**config.mk**
```make
export PLATFORM = ihp-sg13g2
export DESIGN_NAME = fix_field_extractor
export DESIGN_NICKNAME = d
export VERILOG_FILES = /design/src/rtl/fix_pkg.sv /design/src/rtl/fix_ascii_dec_acc.sv /design/src/rtl/fix_field_extractor.sv
export SDC_FILE = /design/constraint.sdc
export NUM_CORES = 1
export LEC_CHECK = 0
export BUFFER_PORTS_ARGS = -buffer_cell sg13g2_buf_2
export CAP_MARGIN = 20
export CORE_AREA = 25 25 259 262
export CTS_CLUSTER_DIAMETER = 120
export DETAILED_ROUTE_END_ITERATION = 10
export DIE_AREA = 0 0 284 287
export GPL_TIMING_DRIVEN = 1
export HOLD_SLACK_MARGIN = 0.1
export PLACE_DENSITY_LB_ADDON = 0.05
export SLEW_MARGIN = 20
export SYNTH_ARGS = -nofsm -noshare
export SYNTH_HDL_FRONTEND = slang
export SYNTH_HIERARCHICAL = 1
export SYNTH_SLANG_ARGS = --single-unit
```
**constraint.sdc**
```tcl
create_clock -name clk -period 2.9 [get_ports clk]
set_input_delay 0.58 -clock clk [delete_from_list [all_inputs] [get_ports clk]]
set_output_delay 0.58 -clock clk [all_outputs]
set_load 0.05 [all_outputs]
```
**src/rtl/fix_pkg.sv**
```systemverilog
// rtl/fix_pkg.sv - shared constants and types for the FIX field extractor
package fix_pkg;

  localparam logic [7:0] SOH  = 8'h01;
  localparam logic [7:0] SEP  = 8'h3D;
  localparam logic [7:0] DIG0 = 8'h30;
  localparam logic [7:0] DIG9 = 8'h39;

  typedef enum logic [1:0] {
    IDLE,
    TAG,
    VALUE
  } fix_fx_state_t;

  localparam int ERR_BAD_DIGIT = 0;
  localparam int ERR_TAG_OVF   = 1;
  localparam int ERR_TRUNC     = 2;
  localparam int ERR_EMPTY_TAG = 3;

  function automatic logic fix_is_digit(input logic [7:0] b);
    return (b >= DIG0) && (b <= DIG9);
  endfunction

  function automatic logic fix_is_delim(input logic [7:0] b);
    return (b == SOH) || (b == SEP);
  endfunction

endpackage

```
**src/rtl/fix_ascii_dec_acc.sv**
```systemverilog
// rtl/fix_ascii_dec_acc.sv - one step of ASCII decimal to binary accumulation
module fix_ascii_dec_acc
  import fix_pkg::*;
#(
  parameter int TAG_W = 16
) (
  input  logic [TAG_W-1:0] acc_i,
  input  logic [7:0]       data_i,
  input  logic             sat_i,
  output logic [TAG_W-1:0] acc_o,
  output logic             is_digit_o,
  output logic             ovf_o
);

  // Four spare bits hold acc*10+9 for any TAG_W-bit acc.
  localparam int PW = TAG_W + 4;

  logic [PW-1:0] prod;
  logic [7:0]    digit;

  always_comb begin
    is_digit_o = fix_is_digit(data_i);
    digit      = data_i - DIG0;
    prod       = PW'(acc_i) * PW'(10) + PW'(digit[3:0]);
    ovf_o      = is_digit_o && !sat_i && (prod[PW-1:TAG_W] != '0);
    acc_o      = acc_i;
    if (sat_i || ovf_o) begin
      acc_o = '1;
    end else if (is_digit_o) begin
      acc_o = prod[TAG_W-1:0];
    end
  end

endmodule

```
**src/rtl/fix_field_extractor.sv**
```systemverilog
// rtl/fix_field_extractor.sv - turns parser tag/value strobes into one record per FIX field
module fix_field_extractor
  import fix_pkg::*;
#(
  parameter int TAG_W       = 16,
  parameter int MAX_VAL_LEN = 16,
  parameter int LEN_W       = $clog2(MAX_VAL_LEN + 1)
) (
  input  logic                     clk,
  input  logic                     rst,
  input  logic [7:0]               data_i,
  input  logic                     tag_s_i,
  input  logic                     tag_e_i,
  input  logic                     value_s_i,
  input  logic                     value_e_i,
  output logic                     field_valid_o,
  input  logic                     field_ready_i,
  output logic [TAG_W-1:0]         field_tag_o,
  output logic [LEN_W-1:0]         field_len_o,
  output logic [8*MAX_VAL_LEN-1:0] field_data_o,
  output logic [3:0]               field_err_o,
  output logic                     drop_o,
  output logic                     proto_err_o,
  output logic [15:0]              drop_cnt_o
);

  fix_fx_state_t            state_q;
  logic [TAG_W-1:0]         acc_q;
  logic                     sat_q;
  logic                     digit_seen_q;
  logic [LEN_W-1:0]         len_q;
  logic [8*MAX_VAL_LEN-1:0] buf_q;
  logic [3:0]               err_q;

  logic                     valid_q;
  logic [TAG_W-1:0]         otag_q;
  logic [LEN_W-1:0]         olen_q;
  logic [8*MAX_VAL_LEN-1:0] odata_q;
  logic [3:0]               oerr_q;
  logic                     drop_q;
  logic                     perr_q;
  logic [15:0]              dcnt_q;

  logic [TAG_W-1:0]         acc_d;
  logic                     is_digit;
  logic                     ovf;
  logic                     multi;
  logic                     slot_free;

  // A new field starts from a zero accumulator, so IDLE feeds zeros in.
  fix_ascii_dec_acc #(.TAG_W(TAG_W)) u_dec (
    .acc_i      ((state_q == IDLE) ? '0 : acc_q),
    .data_i     (data_i),
    .sat_i      ((state_q == IDLE) ? 1'b0 : sat_q),
    .acc_o      (acc_d),
    .is_digit_o (is_digit),
    .ovf_o      (ovf)
  );

  always_comb begin
    multi = (tag_s_i & tag_e_i) | (tag_s_i & value_s_i) | (tag_s_i & value_e_i) |
            (tag_e_i & value_s_i) | (tag_e_i & value_e_i) | (value_s_i & value_e_i);
    slot_free = !valid_q || field_ready_i;
  end

  always_ff @(posedge clk) begin
    if (!rst) begin
      state_q      <= IDLE;
      acc_q        <= '0;
      sat_q        <= 1'b0;
      digit_seen_q <= 1'b0;
      len_q        <= '0;
      buf_q        <= '0;
      err_q        <= '0;
      valid_q      <= 1'b0;
      otag_q       <= '0;
      olen_q       <= '0;
      odata_q      <= '0;
      oerr_q       <= '0;
      drop_q       <= 1'b0;
      perr_q       <= 1'b0;
      dcnt_q       <= '0;
    end else begin
      drop_q <= 1'b0;
      perr_q <= 1'b0;
      if (valid_q && field_ready_i) begin
        valid_q <= 1'b0;
      end

      if (multi) begin
        perr_q  <= 1'b1;
        state_q <= IDLE;
      end else begin
        case (state_q)
          IDLE: begin
            if (tag_s_i) begin
              acc_q        <= acc_d;
              sat_q        <= ovf;
              digit_seen_q <= is_digit;
              len_q        <= '0;
              buf_q        <= '0;
              err_q        <= '0;
              err_q[ERR_BAD_DIGIT] <= !is_digit;
              state_q      <= TAG;
            end else if (tag_e_i || value_s_i || value_e_i) begin
              perr_q <= 1'b1;
            end
          end

          TAG: begin
            if (tag_s_i) begin
              acc_q        <= acc_d;
              sat_q        <= sat_q | ovf;
              digit_seen_q <= digit_seen_q | is_digit;
              err_q[ERR_BAD_DIGIT] <= err_q[ERR_BAD_DIGIT] | !is_digit;
              err_q[ERR_TAG_OVF]   <= err_q[ERR_TAG_OVF] | ovf;
            end else if (tag_e_i) begin
              if (!digit_seen_q) begin
                err_q[ERR_EMPTY_TAG] <= 1'b1;
              end
              state_q <= VALUE;
            end else if (value_s_i || value_e_i) begin
              perr_q  <= 1'b1;
              state_q <= IDLE;
            end
          end

          VALUE: begin
            if (value_s_i) begin
              if (len_q < LEN_W'(MAX_VAL_LEN)) begin
                buf_q[len_q*8 +: 8] <= data_i;
                len_q               <= len_q + LEN_W'(1);
              end else begin
                err_q[ERR_TRUNC] <= 1'b1;
              end
            end else if (value_e_i) begin
              if (slot_free) begin
                valid_q <= 1'b1;
                otag_q  <= acc_q;
                olen_q  <= len_q;
                odata_q <= buf_q;
                oerr_q  <= err_q;
              end else begin
                drop_q <= 1'b1;
                if (dcnt_q != 16'hFFFF) begin
                  dcnt_q <= dcnt_q + 16'd1;
                end
              end
              state_q <= IDLE;
            end else if (tag_s_i || tag_e_i) begin
              perr_q  <= 1'b1;
              state_q <= IDLE;
            end
          end

          default: state_q <= IDLE;
        endcase
      end
    end
  end

  assign field_valid_o = valid_q;
  assign field_tag_o   = otag_q;
  assign field_len_o   = olen_q;
  assign field_data_o  = odata_q;
  assign field_err_o   = oerr_q;
  assign drop_o        = drop_q;
  assign proto_err_o   = perr_q;
  assign drop_cnt_o    = dcnt_q;

endmodule

```
==> run_results.csv, run 1 <==
group,metric,value,unit
setup_path,cp_slowest_cell,"dfrbpq_1",
yosys,synth_cell_types,43,
setup_path,worst_ep_arrival_time,2.83,ns
setup_path,r2r_start,"state_q[0]",
sta,fin_crit_sh,90.79,%
status,status,"completed",
sta,setup_viol,0,
setup_path,path_cells,"nor2_2 -> buf_4 -> buf_1 -> nor2b_1 -> buf_2 -> buf_2 -> nand2b_1 -> o21ai_1 -> a22oi_1 -> nor3_1 -> a221oi_1 -> mux2_2 -> and3_1 -> nor4_2 -> o21ai_1 -> buf_8 -> buf_1 -> nand3_1 -> nand2_1 -> a21oi_1",
grt,gr-usage-all-layers,10.47,%
drt,vias,14833,
drt,wl_per_cell,25.90,um
clock_network,cts.sinks,329,
clock_network,h-tree-depth,3,
sta,rsz0062_at_grt,"false",
sta,slew_headroom,72.35,%
placed_design,io_buffers,186,
pwr,cellLeakagePower,1.248,uW
grt,use_metal4,0.1644,%
setup_path,rr_endpoint,"acc_q[4]",
yosys,synth_top_area_share,50.67,%
setup_path,cp_slowest_stage_delay,0.18,ns
yosys,synth.area.top_cells,"dfrbpq_1 (51%), nand2_1 (9.4%), a21oi_1 (6.1%), mux2_1 (4.3%), o21ai_1 (3.7%)",
clock_network,root_buffer,"buf_8",
layout,antenna_cells,0,
run,drv_cap,0,
grt,antenna_found_initial,0,
floorplan,die_y,287,um
layout,layout_commonest_cell,"nand2_1",
setup_path,required,3.09,ns
floorplan,die_w,284,um
setup_path,reg2regPathDepth,20,
sta,fin_setup_tns,0,ns
pwr,p_per_area,275.6,nW/um^2
layout,syn2layout_area_growth,18.98,%
sta,fin_crit,2.633,ns
grt,grt_max_degree,9,
grt,busiest_layer,"Metal2",
grt,gr-total-overflow,0,
layout,fin_util,69.23,%
layout,seqCellArea,16120,sq um
layout,nets,2578,
sta,hold_violations,0,
grt,grt_use_metal2,25.43,%
floorplan,start_util,58.18,%
clock_network,insertion_delay,0.32,ns
sta,fmax,0.3798,GHz
yosys,yosys_warnings,4,
clock_network,post_cts.repair.setup_buffers,0,
setup_path,end_kind,"register",
sta,hold_slack,0.2849,ns
drt,routed_via_density,5.774,
clock_network,clk_transition_reported_paths,0.03,ns
floorplan,die-area,81510,sq um
layout,fill_cells,2675,
clock_network,cts_tree,"done",
grt,grt_pass1_vias,15178,
yosys,syn_area,31810,sq um
sta,slew_viol_final,0,
yosys,synth_area_per_cell,16.17,sq um
floorplan,tap_cells,0,
layout,multi_input_area,13490,sq um
min_path,hp-class,"register to register",
yosys,syn-instance-count,1967,
floorplan,core,54670,sq um
pwr,ir_drop,6016,uV
yosys,synth_top_area_cell,"dfrbpq_1",
setup_path,startpoint,"state_q[0]",
grt,grt_first_pass_wirelength,103000,um
placed_design,routabilityCongestion,0.5425,
clock_network,cts_max_path_buffers,3,
placed_design,dpl.hpwl,51470,um
yosys,ys_ff_latch,329,
yosys,yosysSeqAreaShare,50.67,%
floorplan,io_pins,187,
layout,layout-drive-gt1-share,11.87,%
floorplan,rows,62,
setup_path,ff2ff_setup_slack,0.27,ns
drt,drc,0,
sta,fin_skew,0.007663,ns
setup_path,worstPathMaxFanout,8,
clock_network,cts_buffers,51,
drt,firstDrtPassIters,5,
drt,ant_nets,0,
setup_path,critPathCapture,"acc_q[4]",
drt,dr.first_iter.drc_count,824,
grt,grt_use_metal3,17.15,%
setup_path,startpoint_type,"register",
drt,finalWirelength,66540,um
layout,final_cell_mix,"nand2_1 (410), dfrbpq_1 (329), tiehi (329)",
sta,tightest_slew,0.6932,ns
setup_path,path_class,"register to register",
sta,drv_fanout,0,
==> power by group <==
group | total, uW | internal [uW] | switching (uW)
Clock | 4030 | 2670 | 1360
Combinational | 245 | 68.5 | 176
Sequential | 6150 | 6150 | 2.15
Total | 10400 | 8890 | 1540
==> stage by stage <==
step	setup slack (ns)	total power, uW	cells	instance area, sq um
6_report	0.2672	10430	2569	37850
4_1_cts	0.1187	10440	2569	37810
5_1_grt	0.006361	10640	2569	37850
3_3_place_gp	0.2452	6436	2510	35370
2_1_floorplan	0.2137	6398	2295	34190
3_5_place_dp	0.1204	6439	2510	35370
==> registers in the layout, summed over array words and instances (netlist names), 2 cells and up <==
signal	count
buf_q	128
field_len_o	5
field_err_o	4
err_q	4
drop_cnt_o	16
len_q	5
state_q	2
acc_q	16
field_tag_o	16
field_data_o	128
==> routing by layer <==
metal / part of all wire, % / wire length [um] / up-vias
Metal1: - / - / 7724
Metal2: 52 / 34310 / 6770
Metal3: 46 / 30470 / 337
Metal4: 2.6 / 1745 / 2
Metal5: 0.020 / 13 / -
==> worst min-delay path by stage <==
| stage | startpoint | endpoint | slack, ns | cells past startpoint |
|---|---|---|---|---|
| after floorplan | err_q[1] | err_q[1] | 0.26 | 2 |
| after global placement | err_q[2] | err_q[2] | 0.28 | 2 |
| after detailed placement | err_q[2] | err_q[2] | 0.28 | 2 |
| after CTS | err_q[2] | err_q[2] | 0.29 | 2 |
| after global routing | buf_q[84] | buf_q[84] | 0.30 | 2 |
| final | err_q[2] | err_q[2] | 0.28 | 2 |
==> cells in the mapped netlist <==
cell type	count
nand2_1	410
dfrbpq_1	329
a21oi_1	215
o21ai_1	130
nor2_1	128
nand3_1	99
and2_1	98
buf_1	76
mux2_1	76
buf_2	53
nor2b_1	34
buf_4	28
inv_1	23
nor3_1	23
xnor2_1	22
a21o_1	20
nand2b_1	20
nand3b_1	20
nand4_1	17
buf_8	15
a221oi_1	13
or2_1	13
nor4_1	11
or3_1	11
xor2_1	11
a22oi_1	9
and3_1	8
nand2_2	8
buf_16	6
and4_1	5
a21oi_2	4
nand2b_2	4
nor2b_2	4
or4_1	4
nor2_2	3
nor3_2	3
nor4_2	3
a21o_2	2
inv_2	2
inv_4	2
mux2_2	2
or2_2	2
tiehi	1
==> timing repair <==
action / 4_1_cts / 5_1_grt
resized for setup: 0 / 8
endpoints found under the setup margin: 0 / 17
endpoints found under the hold margin: 0 / 0
hold buffers: 0 / 0
==> critical path, delay by kind of cell (launching register included) <==
family                 cells  cell delay (ns)
AOI/OAI and AO/OA          5             0.59
buffers and inverters      6             0.73
DFF                        1             0.18
and+or+nand+nor            8             0.81
muxes                      1             0.18
==> final cells by class <==
| type | count | share of cell area [%] |
|---|---|---|
| flip-flops and latches | 329 | 42.58 |
| tie cells | 329 | 6.309 |
| repair buffers | 393 | 8.586 |
| clock inverters | 1 | 0.01918 |
| multi-input cells | 1432 | 35.64 |
| clock buffers | 58 | 6.433 |
| inverters | 27 | 0.4267 |
==> logic make-up (layout without fill, tap and decap cells) <==
logic type | after synthesis | in the layout | share of synthesized area, %
AOI/OAI and AO/OA | 393 | 393 | 11.81
xor gates and xnor gates | 33 | 33 | 1.506
buffers and inverters | 205 | 479 | 6.999
DFF | 329 | 329 | 50.67
muxes | 78 | 78 | 4.460
other | 1 | 329 | 0.02282
and+or+nand+nor | 928 | 928 | 24.53
(Power assumes the default switching activity.)
==> run 2, diff against run 1 <==
BUFFER_PORTS_ARGS = default   (was -buffer_cell sg13g2_buf_2)
CORE_AREA = 25 25 251 254   (was 25 25 259 262)
DIE_AREA = 0 0 276 279   (was 0 0 284 287)
DONT_BUFFER_PORTS = 1   (was default)
==> run_results.csv, run 2 (same netlist as run 1, synthesis figures left out) <==
group,metric,value,unit
status,status,"completed",
setup_path,path_class,"register to register",
clock_network,insertion_delay,0.33,ns
grt,antenna_found_initial,0,
placed_design,dpl.hpwl,48900,um
floorplan,core,51060,sq um
drt,vias,14159,
sta,fmax,0.3647,GHz
floorplan,die_y,279,um
layout,fin_area,35930,sq um
sta,fin_skew,0.01582,ns
sta,setup_ws,0.1584,ns
floorplan,io_pins,187,
floorplan,tap_cells,0,
layout,syn2layout_area_growth,12.94,%
sta,hold_violations,0,
grt,grt_first_pass_wirelength,98040,um
setup_path,startpoint_type,"register",
setup_path,worst_ep_arrival_time,2.93,ns
min_path,min_path_cells,2,
floorplan,die_w,276,um
sta,fin_crit,2.742,ns
setup_path,worstPathMaxFanout,8,
pwr,p_per_area,289.5,nW/um^2
drt,routed_via_density,6.012,
floorplan,die-area,77000,sq um
layout,nets,2364,
sta,tightest_slew,0.6673,ns
placed_design,pre_cts_ws,0.08822,ns
layout,layout-drive-gt1-share,4.671,%
drt,dr.first_iter.drc_count,826,
clock_network,cts_max_path_buffers,3,
placed_design,routabilityCongestion,0.5365,
clock_network,cts_buffers,51,
layout,final_cell_mix,"nand2_1 (410), dfrbpq_1 (329), tiehi (329)",
clock_network,cts_tree,"done",
drt,wl_metal2,32870,um
sta,fin_crit_sh,94.54,%
drt,dr_wl_metal3,29010,um
sta,setup_viol,0,
setup_path,ff2ff_setup_slack,0.16,ns
grt,grt_pass1_vias,14188,
min_path,hp-start,"buf_q[69]",
min_path,hp-class,"register to register",
clock_network,h-tree-depth,3,
clock_network,root_buffer,"buf_8",
placed_design,place_area,33440,sq um
grt,gr-usage-all-layers,10.60,%
setup_path,rr_endpoint,"sat_q",
min_path,holdPathEnd,"buf_q[69]",
drt,firstDrtPassIters,5,
clock_network,clk_transition_reported_paths,0.03,ns
sta,slew_viol_final,0,
setup_path,end_kind,"register",
setup_path,reg2regPathDepth,16,
floorplan,rows,60,
placed_design,io_buffers,0,
setup_path,r2r_start,"state_q[1]",
drt,wl_per_cell,27.08,um
layout,layout_commonest_cell,"nand2_1",
layout,antenna_cells,0,
grt,gr-total-overflow,0,
drt,wl_metal4,1896,um
setup_path,required,3.09,ns
run,drv_cap,0,
sta,drv_fanout,0,
grt,grt_max_degree,146,
sta,slew_headroom,73.39,%
drt,finalWirelength,63780,um
drt,drc,0,
pwr,ir_drop,6372,uV
drt,ant_nets,0,
pwr,cellLeakagePower,1.127,uW
clock_network,cts.sinks,329,
floorplan,start_util,62.30,%
[run 2: repair_timing]
action,4_1_cts,5_1_grt
hold buffers,0,0
setup buffers,0,4
gates resized for setup,0,4
endpoints found under the setup margin,0,17
[run 2: cell type report]
type | count | area (sq um)
clock inverter | 1 | 5.443
inverter | 27 | 161.5
fill | 2412 | 15130
sequential | 329 | 16120
tie | 329 | 2388
clock buffer | 58 | 2435
timing repair buffer | 179 | 1344
multi-input combinational | 1432 | 13470
[run 2: layer usage]
| metal | track usage [%] | part of all wire (%) | vias up |
|---|---|---|---|
| Metal4 | 0.1687 | 3.0 | 0 |
| Metal1 | - | - | 7285 |
| Metal3 | 17.09 | 45 | 339 |
| Metal2 | 26.10 | 52 | 6535 |
| Metal5 | 0 | 0 | - |
[run 2: power by group]
| part | internal [uW] | switching, uW |
|---|---|---|
| sequential | 6150 | 3.70 |
| combinational | 58.3 | 143 |
| clock | 2670 | 1370 |
| total | 8880 | 1520 |
[run 2: per-stage QoR]
stage	hold WS, ns	setup TNS, ns	power, uW	std cells	util (%)
after global routing	0.3015	-0.02179	10600	2355	70.36
after floorplan	0.2617	0	6398	2295	-
after detailed placement	0.2800	0	6400	2292	65.50
final	0.2847	0	10400	2355	70.36
after CTS	0.2854	0	10410	2351	70.28
after global placement	0.2763	0	6398	2292	65.50
[run 2: worst max path at each step]
| stage | startpoint | end | slack (ns) | depth (start not counted) |
|---|---|---|---|---|
| 2_1_floorplan | state_q[1] | sat_q | 0.21 | 21 |
| 3_3_place_gp | state_q[1] | acc_q[6] | 0.17 | 16 |
| 3_5_place_dp | state_q[1] | acc_q[14] | 0.09 | 16 |
| 4_1_cts | state_q[1] | sat_q | 0.07 | 16 |
| 5_1_grt | state_q[1] | sat_q | -0.01 | 17 |
| 6_report | state_q[1] | sat_q | 0.16 | 16 |
[run 2: critical path, cell delays in order, from the launching register on]
cell and delay, ns:
dfrbpq_1 0.18, nor2_2 0.16, buf_1 0.15, nor2b_2 0.08, or3_1 0.18, and3_1 0.10, or4_1 0.29, a21o_2 0.17
a221oi_1 0.24, mux2_2 0.24, and3_1 0.11, nor4_2 0.15, o21ai_1 0.10, buf_1 0.17, nor2_2 0.10, nand3_1 0.11
o21ai_1 0.06
